**config.mk**
```make
export PLATFORM = asap7
export DESIGN_NAME = fifo_write_arbiter
export DESIGN_NICKNAME = d
export VERILOG_FILES = /design/src/rtl/fifo_write_arbiter.sv
export SDC_FILE = /design/constraint.sdc
export NUM_CORES = 1
export LEC_CHECK = 0
export BUFFER_PORTS_ARGS = -buffer_cell BUFx4_ASAP7_75t_R
export CAP_MARGIN = 40
export CORE_UTILIZATION = 50
export CORNER = BC
export DETAILED_ROUTE_END_ITERATION = 10
export PLACE_DENSITY = 0.9
export SYNTH_ARGS = -nofsm -noshare
export SYNTH_HDL_FRONTEND = slang
export SYNTH_SLANG_ARGS = --single-unit
```
**constraint.sdc**
```tcl
# times in ps, capacitances in fF
create_clock -name clk -period 245 [get_ports clk]
set_input_delay 12.25 -clock clk [delete_from_list [all_inputs] [get_ports clk]]
set_output_delay 12.25 -clock clk [all_outputs]
set_load 1 [all_outputs]
```
**src/rtl/fifo_write_arbiter.sv**
```systemverilog
// Round-robin write-port arbiter for the shared FIFO.
// Bounded bursts; each word tagged with its requester index.
module fifo_write_arbiter #(
  parameter int NUM_REQ    = 4,
  parameter int DATA_WIDTH = 8,
  parameter int TAG_WIDTH  = 2,
  parameter int MAX_BURST  = 4,
  parameter int CNT_WIDTH  = 8
) (
  input  logic                            clk,
  input  logic                            rst,
  input  logic [NUM_REQ-1:0]              req_valid,
  input  logic [NUM_REQ*DATA_WIDTH-1:0]   req_data,
  output logic [NUM_REQ-1:0]              req_ready,
  input  logic                            fifo_full,
  output logic                            fifo_wr_en,
  output logic [TAG_WIDTH+DATA_WIDTH-1:0] fifo_data,
  output logic [TAG_WIDTH-1:0]            grant_id,
  output logic                            busy
);

  typedef enum logic {IDLE, BURST} state_t;

  state_t                state;
  logic [TAG_WIDTH-1:0]  rr_ptr;
  logic [TAG_WIDTH-1:0]  owner;
  logic [TAG_WIDTH-1:0]  pick;
  logic [TAG_WIDTH-1:0]  next_ptr;
  logic [CNT_WIDTH-1:0]  beat_cnt;
  logic [DATA_WIDTH-1:0] own_data;
  logic                  any_valid;
  logic                  own_valid;
  logic                  transfer;
  logic                  last_beat;
  logic                  release_now;

  // Pick the valid requester closest to rr_ptr in rotation order.
  always_comb begin
    int best;
    int d;
    best = NUM_REQ;
    d    = 0;
    pick = '0;
    for (int k = 0; k < NUM_REQ; k++) begin
      d = k - int'(rr_ptr);
      if (d < 0) d = d + NUM_REQ;
      if (req_valid[k] && d < best) begin
        best = d;
        pick = TAG_WIDTH'(k);
      end
    end
  end

  assign any_valid = |req_valid;

  always_comb begin
    own_valid = 1'b0;
    own_data  = '0;
    for (int k = 0; k < NUM_REQ; k++) begin
      if (owner == TAG_WIDTH'(k)) begin
        own_valid = req_valid[k];
        own_data  = req_data[k*DATA_WIDTH +: DATA_WIDTH];
      end
    end
  end

  assign busy = (state == BURST);

  always_comb begin
    req_ready = '0;
    for (int k = 0; k < NUM_REQ; k++) begin
      req_ready[k] = busy && !fifo_full
                     && (owner == TAG_WIDTH'(k));
    end
  end

  assign transfer    = busy && own_valid && !fifo_full;
  assign last_beat   = (beat_cnt == CNT_WIDTH'(MAX_BURST - 1));
  assign release_now = !own_valid || (transfer && last_beat);
  assign next_ptr    = (owner == TAG_WIDTH'(NUM_REQ - 1))
                       ? '0 : owner + 1'b1;

  assign fifo_wr_en = transfer;
  assign fifo_data  = busy ? {owner, own_data} : '0;
  assign grant_id   = owner;

  always_ff @(posedge clk or posedge rst) begin
    if (rst) begin
      state    <= IDLE;
      rr_ptr   <= '0;
      owner    <= '0;
      beat_cnt <= '0;
    end else begin
      unique case (state)
        IDLE: begin
          if (any_valid) begin
            owner    <= pick;
            beat_cnt <= '0;
            state    <= BURST;
          end
        end
        BURST: begin
          if (transfer) beat_cnt <= beat_cnt + 1'b1;
          if (release_now) begin
            state  <= IDLE;
            rr_ptr <= next_ptr;
          end
        end
        default: state <= IDLE;
      endcase
    end
  end

endmodule

```
# ---- Word level (Yosys, flattened, before mapping)
# Cells that the tools add are included.
dict set report word_totals {
  input_bits 39
  latch_bits 0
  romBits 0
  mem_count 0
  ramBits 0
  reg_bits 13
}
dict set report classes {
  div 0
  n_eq_ne 6
  n_reduce_logical 20
  n_lt_le_gt_ge 8
  multipliers 0
  muxes 26
  shifts 0
  bitwise 1
  addsub 10
}
# op count
set op_table {}
lappend op_table {{2-to-1 mux 32 bit} 7}
lappend op_table {{< comparator 32 bit} 3}
lappend op_table {{2-to-1 mux 8 bit} 6}
lappend op_table {{< comparator 32 x 4 -> 1 bit (second input constant)} 1}
lappend op_table {{adder 3 x 4 -> 5 bit (second input constant)} 4}
lappend op_table {{case mux 8 bit (2 select lines)} 1}
lappend op_table {{logical AND 1 bit} 12}
lappend op_table {{< comparator 3 x 1 -> 1 bit (second input constant)} 4}
lappend op_table {{2-to-1 mux 10 bit} 1}
lappend op_table {{adder 8 x 1 -> 8 bit (second input constant)} 1}
lappend op_table {{equality test 8 x 2 -> 1 bit (second input constant)} 1}
lappend op_table {{2-to-1 mux 1 bit} 7}
lappend op_table {{2-to-1 mux 2 bit} 3}
lappend op_table {{AND reduction 2 bit} 3}
lappend op_table {{subtractor 1 x 2 -> 3 bit (first input constant)} 2}
lappend op_table {{subtractor 2 x 2 -> 3 bit (first input constant)} 2}
lappend op_table {{equality test 2 bit (second input constant)} 2}
lappend op_table {{OR reduction 4 bit} 1}
lappend op_table {{adder 2 x 1 -> 2 bit (second input constant)} 1}
lappend op_table {{equality test 2 x 1 -> 1 bit (second input constant)} 1}
lappend op_table {{logical NOT 1 bit} 2}
lappend op_table {{logical NOT 2 bit} 1}
lappend op_table {{inequality test 2 x 1 -> 1 bit (second input constant)} 1}
lappend op_table {{inequality test 2 bit (second input constant)} 1}
lappend op_table {{other kinds (3)} 3}

# ---- Longest topological paths before layout
# Gate-level depths: netlist of run 1.
dict set report depth {
  word_depth 15
  depth_mapped 6
}

# ---- Least setup slack after synthesis of run 1
# OpenSTA, ideal clock, no wires.
dict set report synth_timing {
  path_type {register to register}
  from {register owner[0], in the netlist grant_id[0]}
  to {register beat_cnt[7]}
  stages_incl_launch_ff 6
  arrival_ps 172.3
  setup_slack_ps 57.9
  period_less_slack_ps 187.1
  cell_sequence {DFFASRHQNx1 INVx1 AND2x4 AOI221x1 OAI21x1 AND3x2}
}
dict set report synth_via {
  elab_chain_len 9
  elab_cells_between_ends 12
  cone_classes {4 x eq/ne; 4 x mux; 4 x reduce/logical}
}
# element line
set synth_rtl {}
lappend synth_rtl {{start, declared} 26} ;# logic [TAG_WIDTH-1:0] owner;
lappend synth_rtl {{start signal, assigned} 97} ;# owner <= pick;
lappend synth_rtl {{logical NOT 2 bit} 60} ;# if (owner == TAG_WIDTH'(k)) begin
lappend synth_rtl {{2-to-1 mux 1 bit (3 in a row)} 60}
lappend synth_rtl {{2-to-1 mux 1 bit (*)} 60}
lappend synth_rtl {{logical AND 1 bit (*) (2 in a row)} 77} ;# assign transfer = busy && own_valid && !fifo_full;
lappend synth_rtl {{inequality test 2 x 1 -> 1 bit (no line) (*)} n/a}
lappend synth_rtl {{AND reduction 2 bit (no line) (*)} n/a}
lappend synth_rtl {{end signal, assigned} 103} ;# if (transfer) beat_cnt <= beat_cnt + 1'b1;
lappend synth_rtl {{end, declared} 29} ;# logic [CNT_WIDTH-1:0] beat_cnt;
# Mark *: on every way between the ends. The rest lies on a longest branch, timed or not.
# A chain may end at the register's enable or synchronous reset.

# ---- Worst setup path in the final report of run 1
dict set report layout_timing {
  from {register owner[1], in the netlist grant_id[1]}
  to {output port fifo_data[2]}
}
dict set report layout_via {
  elab_chain_len 6
  elab_cells_between_ends 9
  cone_classes {3 x eq/ne; 5 x mux; 1 x reduce/logical}
}
# element line
set layout_rtl {}
lappend layout_rtl {{logical NOT 2 bit} 60}
lappend layout_rtl {{2-to-1 mux 8 bit (3 in a row)} 60}
lappend layout_rtl {{2-to-1 mux 8 bit (*)} 60}
lappend layout_rtl {{2-to-1 mux 10 bit (*)} 84} ;# assign fifo_data = busy ? {owner, own_data} : '0;
lappend layout_rtl {{end, declared} 17} ;# output logic [TAG_WIDTH+DATA_WIDTH-1:0] fifo_data,
# Marks and branches as above.

==> impl_metrics.toml, run 1 <==
[outcome]
outcome = "finished clean"

[critical_path]
endpoint_kind = "output pin"
rr_endpoint = "beat_cnt[6]"
r2r_slack_ps = 37
worstPathCellList = "BUFx3 -> AND2x2 -> AO21x1 -> OR2x2 -> OA211x2 -> BUFx4"
reg2regPathDepth = 5
cpMaxStageDelayCell = "DFFASRHQNx1"
crit_arrival_ps = 225
crit_type = "reg -> out"
path_max_fanout = 18
start_kind = "flop"
reg2reg_from = "busy"
required_ps = 233
critPathMaxStageDelay_ps = 64

[drt]
drt-m2-wl_um = 180
drcViolationCount = 0
dr.first_iter.drc_count = 13
m3_length_um = 219
wl_per_cell_um = 1.792
via_per_inst = 6.402
drt.antenna.violating_nets = 0
routed_wl_um = 473
drt-pass1-iter-count = 3
wl_m4_um = 53
via_count = 1690

[final_layout]
fillCellCount = 195
diodes = 0
drive_gt1_share_pct = 53.18
fin_util_pct = 72.36
multi_input_area_um2 = 12.06
ff_latch_area_um2 = 4.928
area_delta_synth_final_pct = 40.02
fin_nets = 260

[logic_synthesis]
yosysWarnings = 1
yosys-top-cells-area = "DFFASRHQNx1, AO21x1, AND2x2"
avgSynthCellArea_um2 = 0.1203
syn_inst = 153
synth_cell_types = 30
syn-cell-area_um2 = 18.40
synth_top_area_cell = "DFFASRHQNx1"
yosysSeqAreaShare_pct = 26.78
ys_ff_latch = 13
synth_top_area_share_pct = 26.78

[grt]
grt_usage_pct = 8.936
overflow = 0
grt_pass1_wl_um = 736
grt_max_degree = 21
grt_pass1_vias = 1571

[job]
drv_cap = 0

[clocking]
path_clk_slew_ps = 18
cts_buffers = 3
ctsResizeCount = 0
cts_sinks = 13
htreeDepth = 1
cts_hold_buf = 0
clk_latency_ps = 31
postCtsSetupBuffers = 0
cts_tree = "done"
cts_buffer_depth = 2
root_buffer = "BUFx2"

[placement]
io_buffer_count = 56
dp_hpwl_um = 385.8
gp_congestion = 0.5386

[timing]
relSlewSlack_pct = 71.96
setup-tns-final_ps = 0
tightest_slew_ps = 89.72
fin_worst_skew_ps = 2.299
slew_viol_final = 0
final_hold_viol_count = 0
max_clock_freq_mhz = 4219
period_minus_slack_ps = 237.0
rsz0062_at_grt = "no"
final-setup-viol-count = 0
finalCritPeriodShare_pct = 96.75

[hold_path]
hp-class = "in -> async"

[floorplanning]
dieArea_um2 = 65.06
placementRows = 22
die_w_um = 8.066
core_um2 = 35.60
io-pin-count = 57
die_h_um = 8.066
start_util_pct = 51.68

[power]
ir_worst_vdd_uv = 5766
power_uw = 713.8
leakage_uw = 0.01514
pwr_density_cell_nw_per_um2 = 27700
-- sequential cells by signal, summed over array words and instances, names as in the netlist --
| name | cells |
|---|---|
| busy | 1 |
| beat_cnt | 8 |
| grant_id | 2 |
| rr_ptr | 2 |
-- synth_stat cells (all sizes together) --
cell and n:
AND2 22, AND3 5, AND4 1, AND5 1, AO21 24, AO221 2, AO32 1, AOI211 3
AOI22 1, AOI221 1, BUF 9, DFFASRHQN 13, INV 13, NAND2 6, NOR2 6, OA21 4
OA211 12, OA31 1, OAI21 7, OR2 9, OR3 7, OR4 3, TIEHI 1, XNOR2 1
-- cells in the final DEF (no fill, tap or decap), types with 3 or more instances in the layout --
cell	synthesis	layout
AO21x1	23	23
OA211x2	12	12
OR3x1	7	7
OAI21x1	7	7
AND2x2	18	18
AND2x4	4	4
OR4x1	3	3
OR2x2	9	9
NOR2x1	5	5
INVx1	13	13
AOI211x1	3	3
NAND2x1	6	6
BUFx3	0	4
BUFx2	7	4
DFFASRHQNx1	13	13
OA21x2	4	4
BUFx4	0	56
AND3x1	4	4
TIEHIx1	1	13
-- report_power, final --
part	internal [uW]	total [uW]	switching, uW
sequential	90.0	124	34.3
clock	21.7	48.2	26.5
combinational	308	541	233
-- layout make-up --
class,instances,share of cell area (%)
clock buffers,4,1.132
well taps,44,4.980
flip-flops and latches,13,19.13
multi-input cells,117,46.80
inverters,13,2.207
tie cells,13,2.207
repair buffers,60,23.54
-- layer usage --
metal,vias to the layer above,track usage [%],part of all wire (%)
M5,0,3.040,4.2
M7,-,0,0
M3,124,17.68,46
M4,21,2.454,11
M1,660,-,-
M6,0,0,0
M2,885,20.39,38
-- through the flow --
stage	setup WS (ps)	hold slack [ps]	instance area [um^2]	instances
global route	1.675	4.266	25.76	264
finish	7.965	4.121	25.76	264
detailed placement	40.30	38.28	25.47	260
global placement	44.89	37.02	25.47	260
CTS	8.709	3.138	25.76	264
floorplan	57.85	14.80	18.92	165
-- cell families (layout without fill, tap and decap cells) --
family | Yosys count | in the layout | share of synthesized area, %
AND/OR/NAND/NOR | 60 | 60 | 30.67
AO/OA/AOI/OAI | 56 | 56 | 33.99
buffers and inverters | 22 | 77 | 7.448
flip-flops | 13 | 13 | 26.78
other | 1 | 13 | 0.2377
XOR/XNOR | 1 | 1 | 0.8716
-- critical path: cells and delay by family, from the launching register on --
| family | cells | cell delay [ps] |
|---|---|---|
| compound gates | 2 | 40 |
| buf+inv | 2 | 52 |
| flops | 1 | 64 |
| simple gates | 2 | 36 |
-- worst max path at each step --
stage / slack [ps] / to / cells past startpoint / from
floorplan: 58 / beat_cnt[7] / 5 / grant_id[0]
global placement: 45 / beat_cnt[7] / 5 / busy
detailed placement: 40 / beat_cnt[7] / 5 / busy
CTS: 9 / fifo_data[4] / 6 / grant_id[1]
global route: 2 / fifo_data[4] / 6 / grant_id[1]
finish: 8 / fifo_data[2] / 6 / grant_id[1]
Note: power is estimated with default switching activity, not from simulation.
==> run 2, diff against run 1 <==
--- a/config.mk
+++ b/config.mk
@@ -7,6 +7,7 @@
 export LEC_CHECK = 0
 export BUFFER_PORTS_ARGS = -buffer_cell BUFx4_ASAP7_75t_R
 export CAP_MARGIN = 40
+export CORE_MARGIN = 2
 export CORE_UTILIZATION = 50
 export CORNER = BC
 export DETAILED_ROUTE_END_ITERATION = 10
==> run 2 against run 1 <==
Fmax is 3.1% higher. Sequential share of layout area fell by 0.086 points. Worst hold slack got worse by 2.4 ps. Register-to-register slack improved by 8 ps. Combinational power increased by 4%. Final cell count stayed put. First-iteration DRC count up 150%. Final area increased by 0.45%. Routed wire length rose by 12%. Die area grew 56%. Highest routed layer unchanged.
==> impl_metrics.toml, run 2 (synthesized netlist as in run 1, its figures left out) <==
[placement]
io_buffer_count = 56
dp_hpwl_um = 444
pre_cts_ws_ps = 49.91
gp_congestion = 0.5588

[timing]
rsz0062_at_grt = "no"
finalCritPeriodShare_pct = 93.81
slew_viol_final = 0
period_minus_slack_ps = 229.8
layout_setup_ws_ps = 15.16
max_clock_freq_mhz = 4351
setup-tns-final_ps = 0
relSlewSlack_pct = 73.06
final-setup-viol-count = 0
final_hold_viol_count = 0
fin_worst_skew_ps = 1.856
tightest_slew_ps = 86.20

[drt]
drt-m2-wl_um = 201
wl_m4_um = 79
drcViolationCount = 0
m3_length_um = 231
via_per_inst = 6.841
routed_wl_um = 530
via_count = 1806
drt-pass1-iter-count = 4
drt.antenna.violating_nets = 0
wl_per_cell_um = 2.008
dr.first_iter.drc_count = 32

[power]
pwr_density_cell_nw_per_um2 = 28020
ir_worst_vdd_uv = 7508
leakage_uw = 0.01526

[final_layout]
final_cell_mix = "BUFx4, AO21x1, AND2x2"
fin_nets = 262
largest_reg_flops = 8
area_delta_synth_final_pct = 40.65
drive_gt1_share_pct = 53.60
final_common_cell = "BUFx4"
largest-register = "beat_cnt"
diodes = 0
ff_latch_area_um2 = 4.928
fillCellCount = 191
multi_input_area_um2 = 12.06

[clocking]
cts_buffer_depth = 2
root_buffer = "BUFx2"
clk_latency_ps = 31
cts_tree = "done"
htreeDepth = 1
cts_hold_buf = 0
postCtsSetupBuffers = 0
cts_buffers = 3
cts_sinks = 13
path_clk_slew_ps = 18
ctsResizeCount = 0

[grt]
grt_max_degree = 21
grt_pass1_wl_um = 825
grt_usage_pct = 6.295
overflow = 0
grt_pass1_vias = 1597

[critical_path]
rr_endpoint = "beat_cnt[7]"
r2r_slack_ps = 44
path_max_fanout = 20
crit_arrival_ps = 218
endpoint_kind = "output pin"
reg2regPathDepth = 5
reg2reg_from = "grant_id[1]"
start_kind = "flop"
required_ps = 233
crit_start = "grant_id[1]"
crit_type = "reg -> out"

[outcome]
outcome = "finished clean"

[floorplanning]
die_w_um = 10.07
dieArea_um2 = 101.3
io-pin-count = 57
die_h_um = 10.07
core_um2 = 33.99
placementRows = 21
start_util_pct = 54.14

[hold_path]
hp-class = "in -> async"

[job]
drv_cap = 0
-- run 2: changes by cell type in the layout (fill, tap and decap cells not counted) --
cell | previous run | this run
BUFx3 | 4 | 6
-- run 2: worst max-delay path, stage by stage, from the launching register on --
cell and delay [ps]:
DFFASRHQNx1 60, INVx1 14, BUFx3 26, AO21x1 22, OR2x2 15, OA211x2 24
BUFx4 19
-- run 2: routing by layer --
layer / track usage (%) / part of all wire [%]
M2: 15.50 / 38
M3: 10.99 / 44
M4: 2.574 / 15
M5: 1.738 / 3.4
M6: 0 / 0
M7: 0 / 0
-- run 2: per-stage QoR --
| stage | cells | power [uW] | hold WS (ps) | cell area [um^2] | utilization [%] |
|---|---|---|---|---|---|
| final | 264 | 725.1 | 1.704 | 25.88 | 76.15 |
| after global routing | 264 | 752.4 | 1.672 | 25.88 | 76.15 |
| after CTS | 264 | 728.1 | 2.334 | 25.88 | 76.15 |
| after detailed placement | 260 | 679.9 | 37.84 | 25.59 | 75.29 |
| after global placement | 260 | 670.1 | 37.09 | 25.59 | 75.29 |
| after floorplan | 165 | 526.1 | 14.80 | 18.92 | - |
-- run 2: worst max path at each step --
stage	cells after the start	endpoint
after floorplan	5	beat_cnt[7]
after global placement	5	beat_cnt[7]
after detailed placement	5	beat_cnt[7]
after CTS	6	fifo_data[6]
after global routing	6	fifo_data[1]
final	6	fifo_data[0]
-- run 2: where the power goes --
| part | switching (uW) | internal [uW] |
|---|---|---|
| logic | 246 | 315 |
| registers | 25.8 | 90.0 |
| clock network | 26.6 | 21.7 |
-- run 2: layout make-up --
type	instances	area share [%]
multi-input combinational	117	46.59
inverter	13	2.197
clock buffer	4	1.127
tap	42	4.732
timing repair buffer	62	24.11
tie	13	2.197
sequential	13	19.04
